[config.mk]
export PLATFORM = asap7
export DESIGN_NAME = softmax_collect_ctrl
export DESIGN_NICKNAME = d
export VERILOG_FILES = /design/src/rtl/softmax_collect_ctrl.sv
export SDC_FILE = /design/constraint.sdc
export NUM_CORES = 2
export LEC_CHECK = 0
export BUFFER_PORTS_ARGS = -buffer_cell BUFx4_ASAP7_75t_R
export CORE_MARGIN = 1.2
export CORE_UTILIZATION = 57
export CORNER = TC
export CTS_CLUSTER_SIZE = 8
export DETAILED_ROUTE_END_ITERATION = 10
export PLACE_DENSITY = 0.82
export SYNTH_ARGS = -nofsm -noshare
export SYNTH_HDL_FRONTEND = slang
export SYNTH_MEMORY_MAX_BITS = 65536
export SYNTH_SLANG_ARGS = --single-unit
[constraint.sdc]
# times in ps, capacitances in fF
create_clock -name clk -period 880 [get_ports clk]
set_input_delay 88 -clock clk [delete_from_list [all_inputs] [get_ports clk]]
set_output_delay 88 -clock clk [all_outputs]
set_load 1 [all_outputs]
[src/rtl/softmax_collect_ctrl.sv]
// Collects per-row softmax output tiles into a group buffer, then drains the group
// one tile column per beat (all rows side by side) over a valid/ready handshake.
module softmax_collect_ctrl #(
  parameter int WIDTH              = 16,
  parameter int COL                = 64,
  parameter int TILE_SIZE          = 8,
  parameter int NUM_CORES_A_Qn_KnT = 2,
  parameter int BLOCK_SIZE         = 2,
  localparam int TOTAL_SOFTMAX_ROW = NUM_CORES_A_Qn_KnT * BLOCK_SIZE,
  localparam int NUM_TILES         = COL / TILE_SIZE,
  localparam int TILE_WIDTH        = WIDTH * TILE_SIZE,
  localparam int CNT_W             = $clog2(NUM_TILES) + 1
) (
  input  logic                                          clk,
  input  logic                                          rst,
  input  logic [TOTAL_SOFTMAX_ROW-1:0]                  softmax_out_valid,
  input  logic [TOTAL_SOFTMAX_ROW-1:0][TILE_WIDTH-1:0]  softmax_tile_out,
  output logic                                          collect_ready,
  output logic                                          out_valid,
  input  logic                                          out_ready,
  output logic [TOTAL_SOFTMAX_ROW*TILE_WIDTH-1:0]       out_data,
  output logic [CNT_W-1:0]                              out_tile_idx,
  output logic                                          out_last,
  output logic                                          group_done,
  output logic                                          overflow_err
);

  localparam int IDX_W = (NUM_TILES > 1) ? $clog2(NUM_TILES) : 1;
  localparam logic [CNT_W-1:0] FULL     = CNT_W'(NUM_TILES);
  localparam logic [CNT_W-1:0] LAST_IDX = CNT_W'(NUM_TILES - 1);

  typedef enum logic {COLLECT, DRAIN} state_t;

  state_t                  state;
  logic [CNT_W-1:0]        row_cnt  [TOTAL_SOFTMAX_ROW];
  logic [CNT_W-1:0]        cnt_next [TOTAL_SOFTMAX_ROW];
  logic [CNT_W-1:0]        drain_idx;
  logic [TILE_WIDTH-1:0]   tile_buf [TOTAL_SOFTMAX_ROW][NUM_TILES];
  logic [TOTAL_SOFTMAX_ROW-1:0] capture;
  logic                    all_full;
  logic                    ovf_hit;
  logic [IDX_W-1:0]        rd_idx;

  // A row captures while it still has room; any tile it cannot take is an overflow.
  always_comb begin
    capture  = '0;
    all_full = 1'b1;
    ovf_hit  = 1'b0;
    for (int r = 0; r < TOTAL_SOFTMAX_ROW; r++) begin
      cnt_next[r] = row_cnt[r];
      if (softmax_out_valid[r]) begin
        if (state == COLLECT && row_cnt[r] < FULL) begin
          capture[r]  = 1'b1;
          cnt_next[r] = row_cnt[r] + 1'b1;
        end else begin
          ovf_hit = 1'b1;
        end
      end
      if (cnt_next[r] != FULL) all_full = 1'b0;
    end
  end

  // Tile storage carries no reset; its contents only matter once a row is full.
  always_ff @(posedge clk) begin
    if (!rst) begin
      for (int r = 0; r < TOTAL_SOFTMAX_ROW; r++) begin
        if (capture[r]) tile_buf[r][row_cnt[r][IDX_W-1:0]] <= softmax_tile_out[r];
      end
    end
  end

  always_ff @(posedge clk) begin
    if (rst) begin
      state         <= COLLECT;
      collect_ready <= 1'b1;
      out_valid     <= 1'b0;
      out_last      <= 1'b0;
      drain_idx     <= '0;
      group_done    <= 1'b0;
      overflow_err  <= 1'b0;
      for (int r = 0; r < TOTAL_SOFTMAX_ROW; r++) row_cnt[r] <= '0;
    end else begin
      group_done <= 1'b0;
      if (ovf_hit) overflow_err <= 1'b1;
      case (state)
        COLLECT: begin
          for (int r = 0; r < TOTAL_SOFTMAX_ROW; r++) row_cnt[r] <= cnt_next[r];
          if (all_full) begin
            state         <= DRAIN;
            collect_ready <= 1'b0;
            out_valid     <= 1'b1;
            drain_idx     <= '0;
            out_last      <= (NUM_TILES == 1);
          end
        end
        DRAIN: begin
          if (out_ready) begin
            if (drain_idx == LAST_IDX) begin
              state         <= COLLECT;
              collect_ready <= 1'b1;
              out_valid     <= 1'b0;
              out_last      <= 1'b0;
              drain_idx     <= '0;
              group_done    <= 1'b1;
              for (int r = 0; r < TOTAL_SOFTMAX_ROW; r++) row_cnt[r] <= '0;
            end else begin
              drain_idx <= drain_idx + 1'b1;
              out_last  <= ((drain_idx + 1'b1) == LAST_IDX);
            end
          end
        end
        default: state <= COLLECT;
      endcase
    end
  end

  assign out_tile_idx = drain_idx;
  assign rd_idx       = drain_idx[IDX_W-1:0];

  // Row 0 occupies the most significant tile slot of the beat.
  always_comb begin
    out_data = '0;
    for (int r = 0; r < TOTAL_SOFTMAX_ROW; r++) begin
      out_data[(TOTAL_SOFTMAX_ROW-r)*TILE_WIDTH-1 -: TILE_WIDTH] = tile_buf[r][rd_idx];
    end
  end

endmodule
* Yosys cells after proc, flatten, opt, wreduce, memory -nomap -nowiden
Memories as Yosys holds them, arrays and structs flattened.
Cells that the tools add are included.
** Word-level totals
- Memories :: 2
- Bits of input ports :: 519
- RAM bits :: 4112
- Logic and storage cells :: 157
- Bits in registers :: 10
- Output and inout port bits :: 521
** Memory list
- tile_buf :: words 4, width 1024, rd ports 4, clocked after Yosys merged registers in 0, write ports 4, RTL line 38 : logic [TILE_WIDTH-1:0] tile_buf [TOTAL_SOFTMAX_ROW][NUM_TILES];
- row_cnt :: words 4, width 4, rd ports 4, clocked after Yosys merged registers in 0, write ports 4, RTL line 35 : logic [CNT_W-1:0] row_cnt [TOTAL_SOFTMAX_ROW];
** Cells by class
- Reductions and logical operators :: 10
- Magnitude comparators :: 13
- Multiplexer cells :: 97
- Bitwise operators :: 14
- Add/sub/neg operators :: 5
- Equal/unequal tests :: 9
** Operators by type and width (number)
- 1024-bit two-way mux :: 4
- 128-bit binary-select mux with 3-bit select :: 4
- 128-bit demux with 3-bit select :: 4
- 128-bit two-way mux :: 12
- 4-bit two-way mux :: 19
- 1-bit two-way mux :: 49
- 4-bit by 1-bit adder with 4-bit output, second input constant :: 5
- 4-bit >= comparator, second input constant :: 5
- 3-bit NOT with 4-bit output :: 5
- 4-bit by 1-bit less-than comparator with 1-bit output, second input constant :: 4
- 4-bit less-than comparator, second input constant :: 4
- 4-bit inequality test, second input constant :: 4
- 4-bit by 3-bit == test with 1-bit output, second input constant :: 2
- 1-bit logical AND :: 8
- 1-bit bitwise OR :: 8
- 1-bit one-hot mux with 2 select lines :: 4
- 4-bit one-hot mux with 2 select lines :: 1
- 2-bit inequality test, second input constant :: 2
- 3-bit AND reduction :: 1
- 2-bit by 1-bit inequality test with 1-bit output, second input constant :: 1
- 2-bit AND reduction :: 1
- 1-bit NOT :: 1

* Depth between registers and ports, before layout
- Word-level depth :: 11
- Depth in mapped cells :: 9
- Gate-level depth less buffers :: 7

* Worst setup path after synthesis
No wires, ideal clock.
- Kind :: register -> output
- From :: register drain_idx[0], in the netlist out_tile_idx[0]
- To :: output port out_data[15]
- Setup slack :: 525.0 ps
- Buffers on the path :: 4
- Arrival time :: 267.0 ps
- Stages on the path, launching flop included :: 9
- Data required time :: 792.0 ps
- Cell sequence :: DFFHQNx1 BUFx3 BUFx2 BUFx2 BUFx2 NAND2x1 OA211x2 OR3x1 OA21x2
** Between the ends
- Cells in the longest elaborated chain, start to end :: 4
** Ends and longest elaborated chain
- start, declared :: RTL line 37 : logic [CNT_W-1:0] drain_idx;
- start signal, assigned :: RTL line 107 : drain_idx <= drain_idx + 1'b1;
- 3-bit NOT with 4-bit output (implied by the code) :: RTL line 124 : out_data[(TOTAL_SOFTMAX_ROW-r)*TILE_WIDTH-1 -: TILE_WIDTH] = tile_buf[r][rd_idx];
- 128-bit binary-select mux with 3-bit select :: RTL line 124
- 128-bit two-way mux (implied by the code) (2 in a row) :: RTL line 124
- end, declared :: RTL line 21 : output logic [TOTAL_SOFTMAX_ROW*TILE_WIDTH-1:0] out_data,
Every way passes these cells. The select of a mux whose other input is x is not followed.

* Worst setup path after layout
- From :: register drain_idx[1], in the netlist out_tile_idx[1]
- To :: output port out_data[253]
The elaborated chain is that of the path after synthesis.

==> results.sh <==
export IMPL_clkTransAtPathRegs_ps=11
export IMPL_timing_final_setup_violations=0
export IMPL_final_max_slew_violation_count=798
export IMPL_ir_drop_mv=4.02
export IMPL_area_used_by_sequential_logic_in_the_layout_um2=1200
export IMPL_stdcell_area_um2=3180
export IMPL_drt_pre_antenna_iters=7
export IMPL_use_m2_pct=33.1
export IMPL_groute_usage_overall_pct=14.6
export IMPL_route_detailed_drc=0
export IMPL_result_of_the_run="complete, but fails checks"
export IMPL_areaGrowthSynthToFinish_pct=16.4
export IMPL_gr_usage_m3_pct=30.4
export IMPL_grt_overflow_total=0
export IMPL_crit_path_end_kind="primary output"
export IMPL_starting_density_of_the_core_pct=57.4
export IMPL_antennaDiodeCount=0
export IMPL_postSynth_asyncResetShare_pct=0
export IMPL_critical_path_startpoint="out_tile_idx[1]"
export IMPL_finalCriticalPeriod_ps=869
export IMPL_placement_cell_area_um2=2730
export IMPL_grt_max_degree=192
export IMPL_critical_path_max_stage_delay_ps=178
export IMPL_die_area_um2=5130
export IMPL_final_min_period_over_clock_period_pct=98.7
export IMPL_synth_ff_type="DFFHQNx1_ASAP7_75t_R"
export IMPL_clock_sinks=4122
export IMPL_synth_simple_gate_area_share_pct=21.7
export IMPL_fin_nets=24400
export IMPL_yosysWarningCount=1
export IMPL_cts_max_path_buffers=4
export IMPL_numCtsBuffers=585
export IMPL_avgSynthCellArea_um2=0.128
export IMPL_m4_usage_pct=4.14
export IMPL_cts_root_buffer="BUFx16f_ASAP7_75t_R"
export IMPL_multi_input_area_um2=1290
export IMPL_timing_worst_setup_path_type="register to primary output"
export IMPL_routabilityCongestion=0.574
export IMPL_vias_per_cell=7.99
export IMPL_fin_skew_ps=16.7
export IMPL_p_leak_nw=3100
export IMPL_routed_wire_length_per_instance_um=2.63
export IMPL_placement_rows=255
export IMPL_post_synth_fa_ha_maj_area_fraction_pct=0
export IMPL_required_time_of_the_critical_path_ps=792
export IMPL_max_cap_violations=0
export IMPL_final_hold_viol_count=0
export IMPL_synth_cells=21400
export IMPL_timing_fmax_mhz=1150
export IMPL_first_global_vias=179000
export IMPL_synthesized_area_fraction_occupied_by_ao_oa_aoi_and_oai_cells_pct=25.6
export IMPL_clock_tree_htree_level_count=6
export IMPL_slew_limit_headroom_pct=-103
export IMPL_top_usage_layer="M2"
export IMPL_die_span_x_um=71.6
export IMPL_violations="slew limit"
export IMPL_post_cts_setup_buffer_count=0
export IMPL_ys_types=39
export IMPL_postRouteWirelength_um=64900
export IMPL_yosys_register_bits=4122
export IMPL_worst_path_max_delay_cell="OA211x2_ASAP7_75t_R"
export IMPL_synth_comb_area_leader="compound AO/OA/AOI/OAI gates"
export IMPL_holdCritPathClass="input port to register"
export IMPL_detailroute_via_count=198000
export IMPL_drtAntennaViolNets=0
export IMPL_ordered_cell_list_for_the_critical_path="BUFx10, OA211x2, OR3x1, OA21x2, BUFx4"
export IMPL_clkLatencyLatePin_ps=145
export IMPL_postLayoutCoreUtil_pct=66.8
export IMPL_timing_worst_slew_pin_value_ps=650
export IMPL_initialDrtViolationCount=4289
export IMPL_grt_pass1_wl_um=97900
export IMPL_synth_net_count=21900
export IMPL_post_synth_instance_area_um2=2730
export IMPL_worstPathMaxFanout=171
export IMPL_design_portCount=1040
export IMPL_post_cts_sizing_count=0
export IMPL_ctsHoldBuffers=2324
export IMPL_hold_path_startpoint="softmax_tile_out[124]"
export IMPL_drive_gt1_share_pct=29.8
export IMPL_fin_tns_setup_ps=0
export IMPL_port_buffers=1039
export IMPL_tritoncts="built"
export IMPL_cp_data_arrival_time_ps=781
export IMPL_power_density_cell_area_nw_per_um2=7120
export IMPL_detailedPlacementHpwl_um=36500
export IMPL_crit_reg_reg_startpoint="state"
export IMPL_synth_seq_area_share_pct=44.0
export IMPL_core_region_area_um2=4760
export IMPL_setup_repair_after_global_routing_missed_its_margin="false"
export IMPL_chipHeight_um=71.6
export IMPL_post_synth_xor_area_fraction_pct=0.0704
export IMPL_startpoint_type="register"
export IMPL_fill_cells=19900
Yosys cell counts, types with 3 or more instances:
| cell | instances | area share, % |
|---|---|---|
| AND3x1_ASAP7_75t_R | 36 | 0.12 |
| BUFx4f_ASAP7_75t_R | 44 | 0.19 |
| OAI21x1_ASAP7_75t_R | 514 | 2.2 |
| BUFx2_ASAP7_75t_R | 1081 | 2.9 |
| AO21x1_ASAP7_75t_R | 4514 | 14 |
| AND4x1_ASAP7_75t_R | 4 | 0.015 |
| DFFHQNx1_ASAP7_75t_R | 4122 | 44 |
| NAND2x1_ASAP7_75t_R | 1546 | 4.9 |
| AND2x2_ASAP7_75t_R | 130 | 0.42 |
| OA211x2_ASAP7_75t_R | 1538 | 6.6 |
| XNOR2x2_ASAP7_75t_R | 11 | 0.065 |
| AO21x2_ASAP7_75t_R | 100 | 0.37 |
| BUFx6f_ASAP7_75t_R | 274 | 1.5 |
| AOI21x1_ASAP7_75t_R | 3 | 0.013 |
| BUFx12f_ASAP7_75t_R | 85 | 0.82 |
| OR3x1_ASAP7_75t_R | 526 | 1.7 |
| OR2x2_ASAP7_75t_R | 515 | 1.6 |
| NOR2x1_ASAP7_75t_R | 3986 | 13 |
| BUFx3_ASAP7_75t_R | 252 | 0.81 |
| OR4x1_ASAP7_75t_R | 4 | 0.015 |
| OA21x2_ASAP7_75t_R | 527 | 2.0 |
| OAI22x1_ASAP7_75t_R | 4 | 0.021 |
| INVx1_ASAP7_75t_R | 1561 | 2.5 |
flip-flops by register name (all words and copies together) (netlist names):
name,cells
out_tile_idx,4
out_last,1
row_cnt,16
state,1
collect_ready,1
overflow_err,1
out_valid,1
tile_buf,4096
group_done,1
per-layer routing:
metal | routed length [um] | vias up | share of wire, %
M1 | - | 75300 | -
M2 | 21600 | 106000 | 33
M3 | 31800 | 14100 | 49
M4 | 9080 | 1893 | 14
M5 | 2300 | 24 | 3.5
M6 | 47 | 2 | 0.072
M7 | 25 | - | 0.039
critical path, delay by kind of cell (launching register included):
family	cells	cell delay, ps
and+or+nand+nor	1	34
DFF	1	107
buffers and inverters	2	90
AOI/OAI and AO/OA	2	199
placed cells by master (no fill, tap or decap), types with 2 or more instances in the layout:
| cell type | synthesis | final |
|---|---|---|
| CKINVDCx20_ASAP7_75t_R | 0 | 17 |
| CKINVDCx16_ASAP7_75t_R | 0 | 16 |
| BUFx6f_ASAP7_75t_R | 274 | 86 |
| BUFx10_ASAP7_75t_R | 0 | 40 |
| BUFx24_ASAP7_75t_R | 0 | 600 |
| AND3x1_ASAP7_75t_R | 36 | 36 |
| AND4x1_ASAP7_75t_R | 4 | 4 |
| NAND2x1_ASAP7_75t_R | 1546 | 1546 |
| AO221x1_ASAP7_75t_R | 2 | 2 |
| OAI21x1_ASAP7_75t_R | 514 | 514 |
| OA21x2_ASAP7_75t_R | 527 | 527 |
| CKINVDCx12_ASAP7_75t_R | 0 | 13 |
| BUFx16f_ASAP7_75t_R | 0 | 3 |
| XNOR2x2_ASAP7_75t_R | 11 | 11 |
| AOI21x1_ASAP7_75t_R | 3 | 3 |
| AND2x2_ASAP7_75t_R | 130 | 130 |
| BUFx2_ASAP7_75t_R | 1081 | 2329 |
| INVx8_ASAP7_75t_R | 0 | 9 |
| INVx4_ASAP7_75t_R | 1 | 4 |
| AO21x1_ASAP7_75t_R | 4514 | 4514 |
| NOR2x1_ASAP7_75t_R | 3986 | 3986 |
| OR4x1_ASAP7_75t_R | 4 | 4 |
| OAI22x1_ASAP7_75t_R | 4 | 4 |
| NAND3x1_ASAP7_75t_R | 2 | 2 |
| AO21x2_ASAP7_75t_R | 100 | 100 |
| OR2x2_ASAP7_75t_R | 515 | 515 |
| BUFx4_ASAP7_75t_R | 0 | 1039 |
| DFFHQNx1_ASAP7_75t_R | 4122 | 4119 |
| BUFx3_ASAP7_75t_R | 252 | 139 |
| DFFHQNx3_ASAP7_75t_R | 0 | 3 |
| OR5x1_ASAP7_75t_R | 2 | 2 |
| OA211x2_ASAP7_75t_R | 1538 | 1538 |
| INVx1_ASAP7_75t_R | 1561 | 1558 |
| OR3x1_ASAP7_75t_R | 526 | 526 |
report_power, final:
part	total (W)	switching [W]	internal, W	leakage [nW]
sequential	0.00889	0.00101	0.00787	914
combinational	0.00433	0.00164	0.00270	1740
clock	0.00943	0.00266	0.00677	444
total	0.0227	0.00531	0.0173	3100
metrics by stage:
step / hold WS, ps / worst slack [ps] / cells / power [W]
floorplan: 55.4 / 525 / 21400 / 0.0122
global placement: 59.4 / 326 / 21700 / 0.0129
detailed placement: 60.2 / 308 / 21700 / 0.0129
CTS: 0.0112 / 124 / 24700 / 0.0226
global route: 12.2 / 75.5 / 24700 / 0.0232
finish: 28.7 / 11.4 / 24700 / 0.0227
path summary, 6_finish.rpt:
kind / to / cells past startpoint / slack [ps]
max: out_data[253] / 5 / 11
min: tile_buf[0][252] / 4 / 29
max reg2reg: tile_buf[0][615] / 8 / 268
min reg2reg: out_tile_idx[3] / 1 / 61
logic make-up after synthesis:
family                 Yosys count
AO/OA/AOI/OAI                 7205
XOR/XNOR                        12
AND/OR/NAND/NOR               6758
flip-flops                    4122
buffers and inverters         3299
final cells by class:
cell class,count,area share (%)
Timing Repair Buffer,3641,9.86
Multi-Input combinational cell,14000,40.7
Clock buffer,595,8.12
Inverter,1563,2.15
Clock inverter,56,0.715
Sequential cell,4122,37.8
Tap cell,767,0.703
Note: power is estimated with default switching activity, not from simulation.
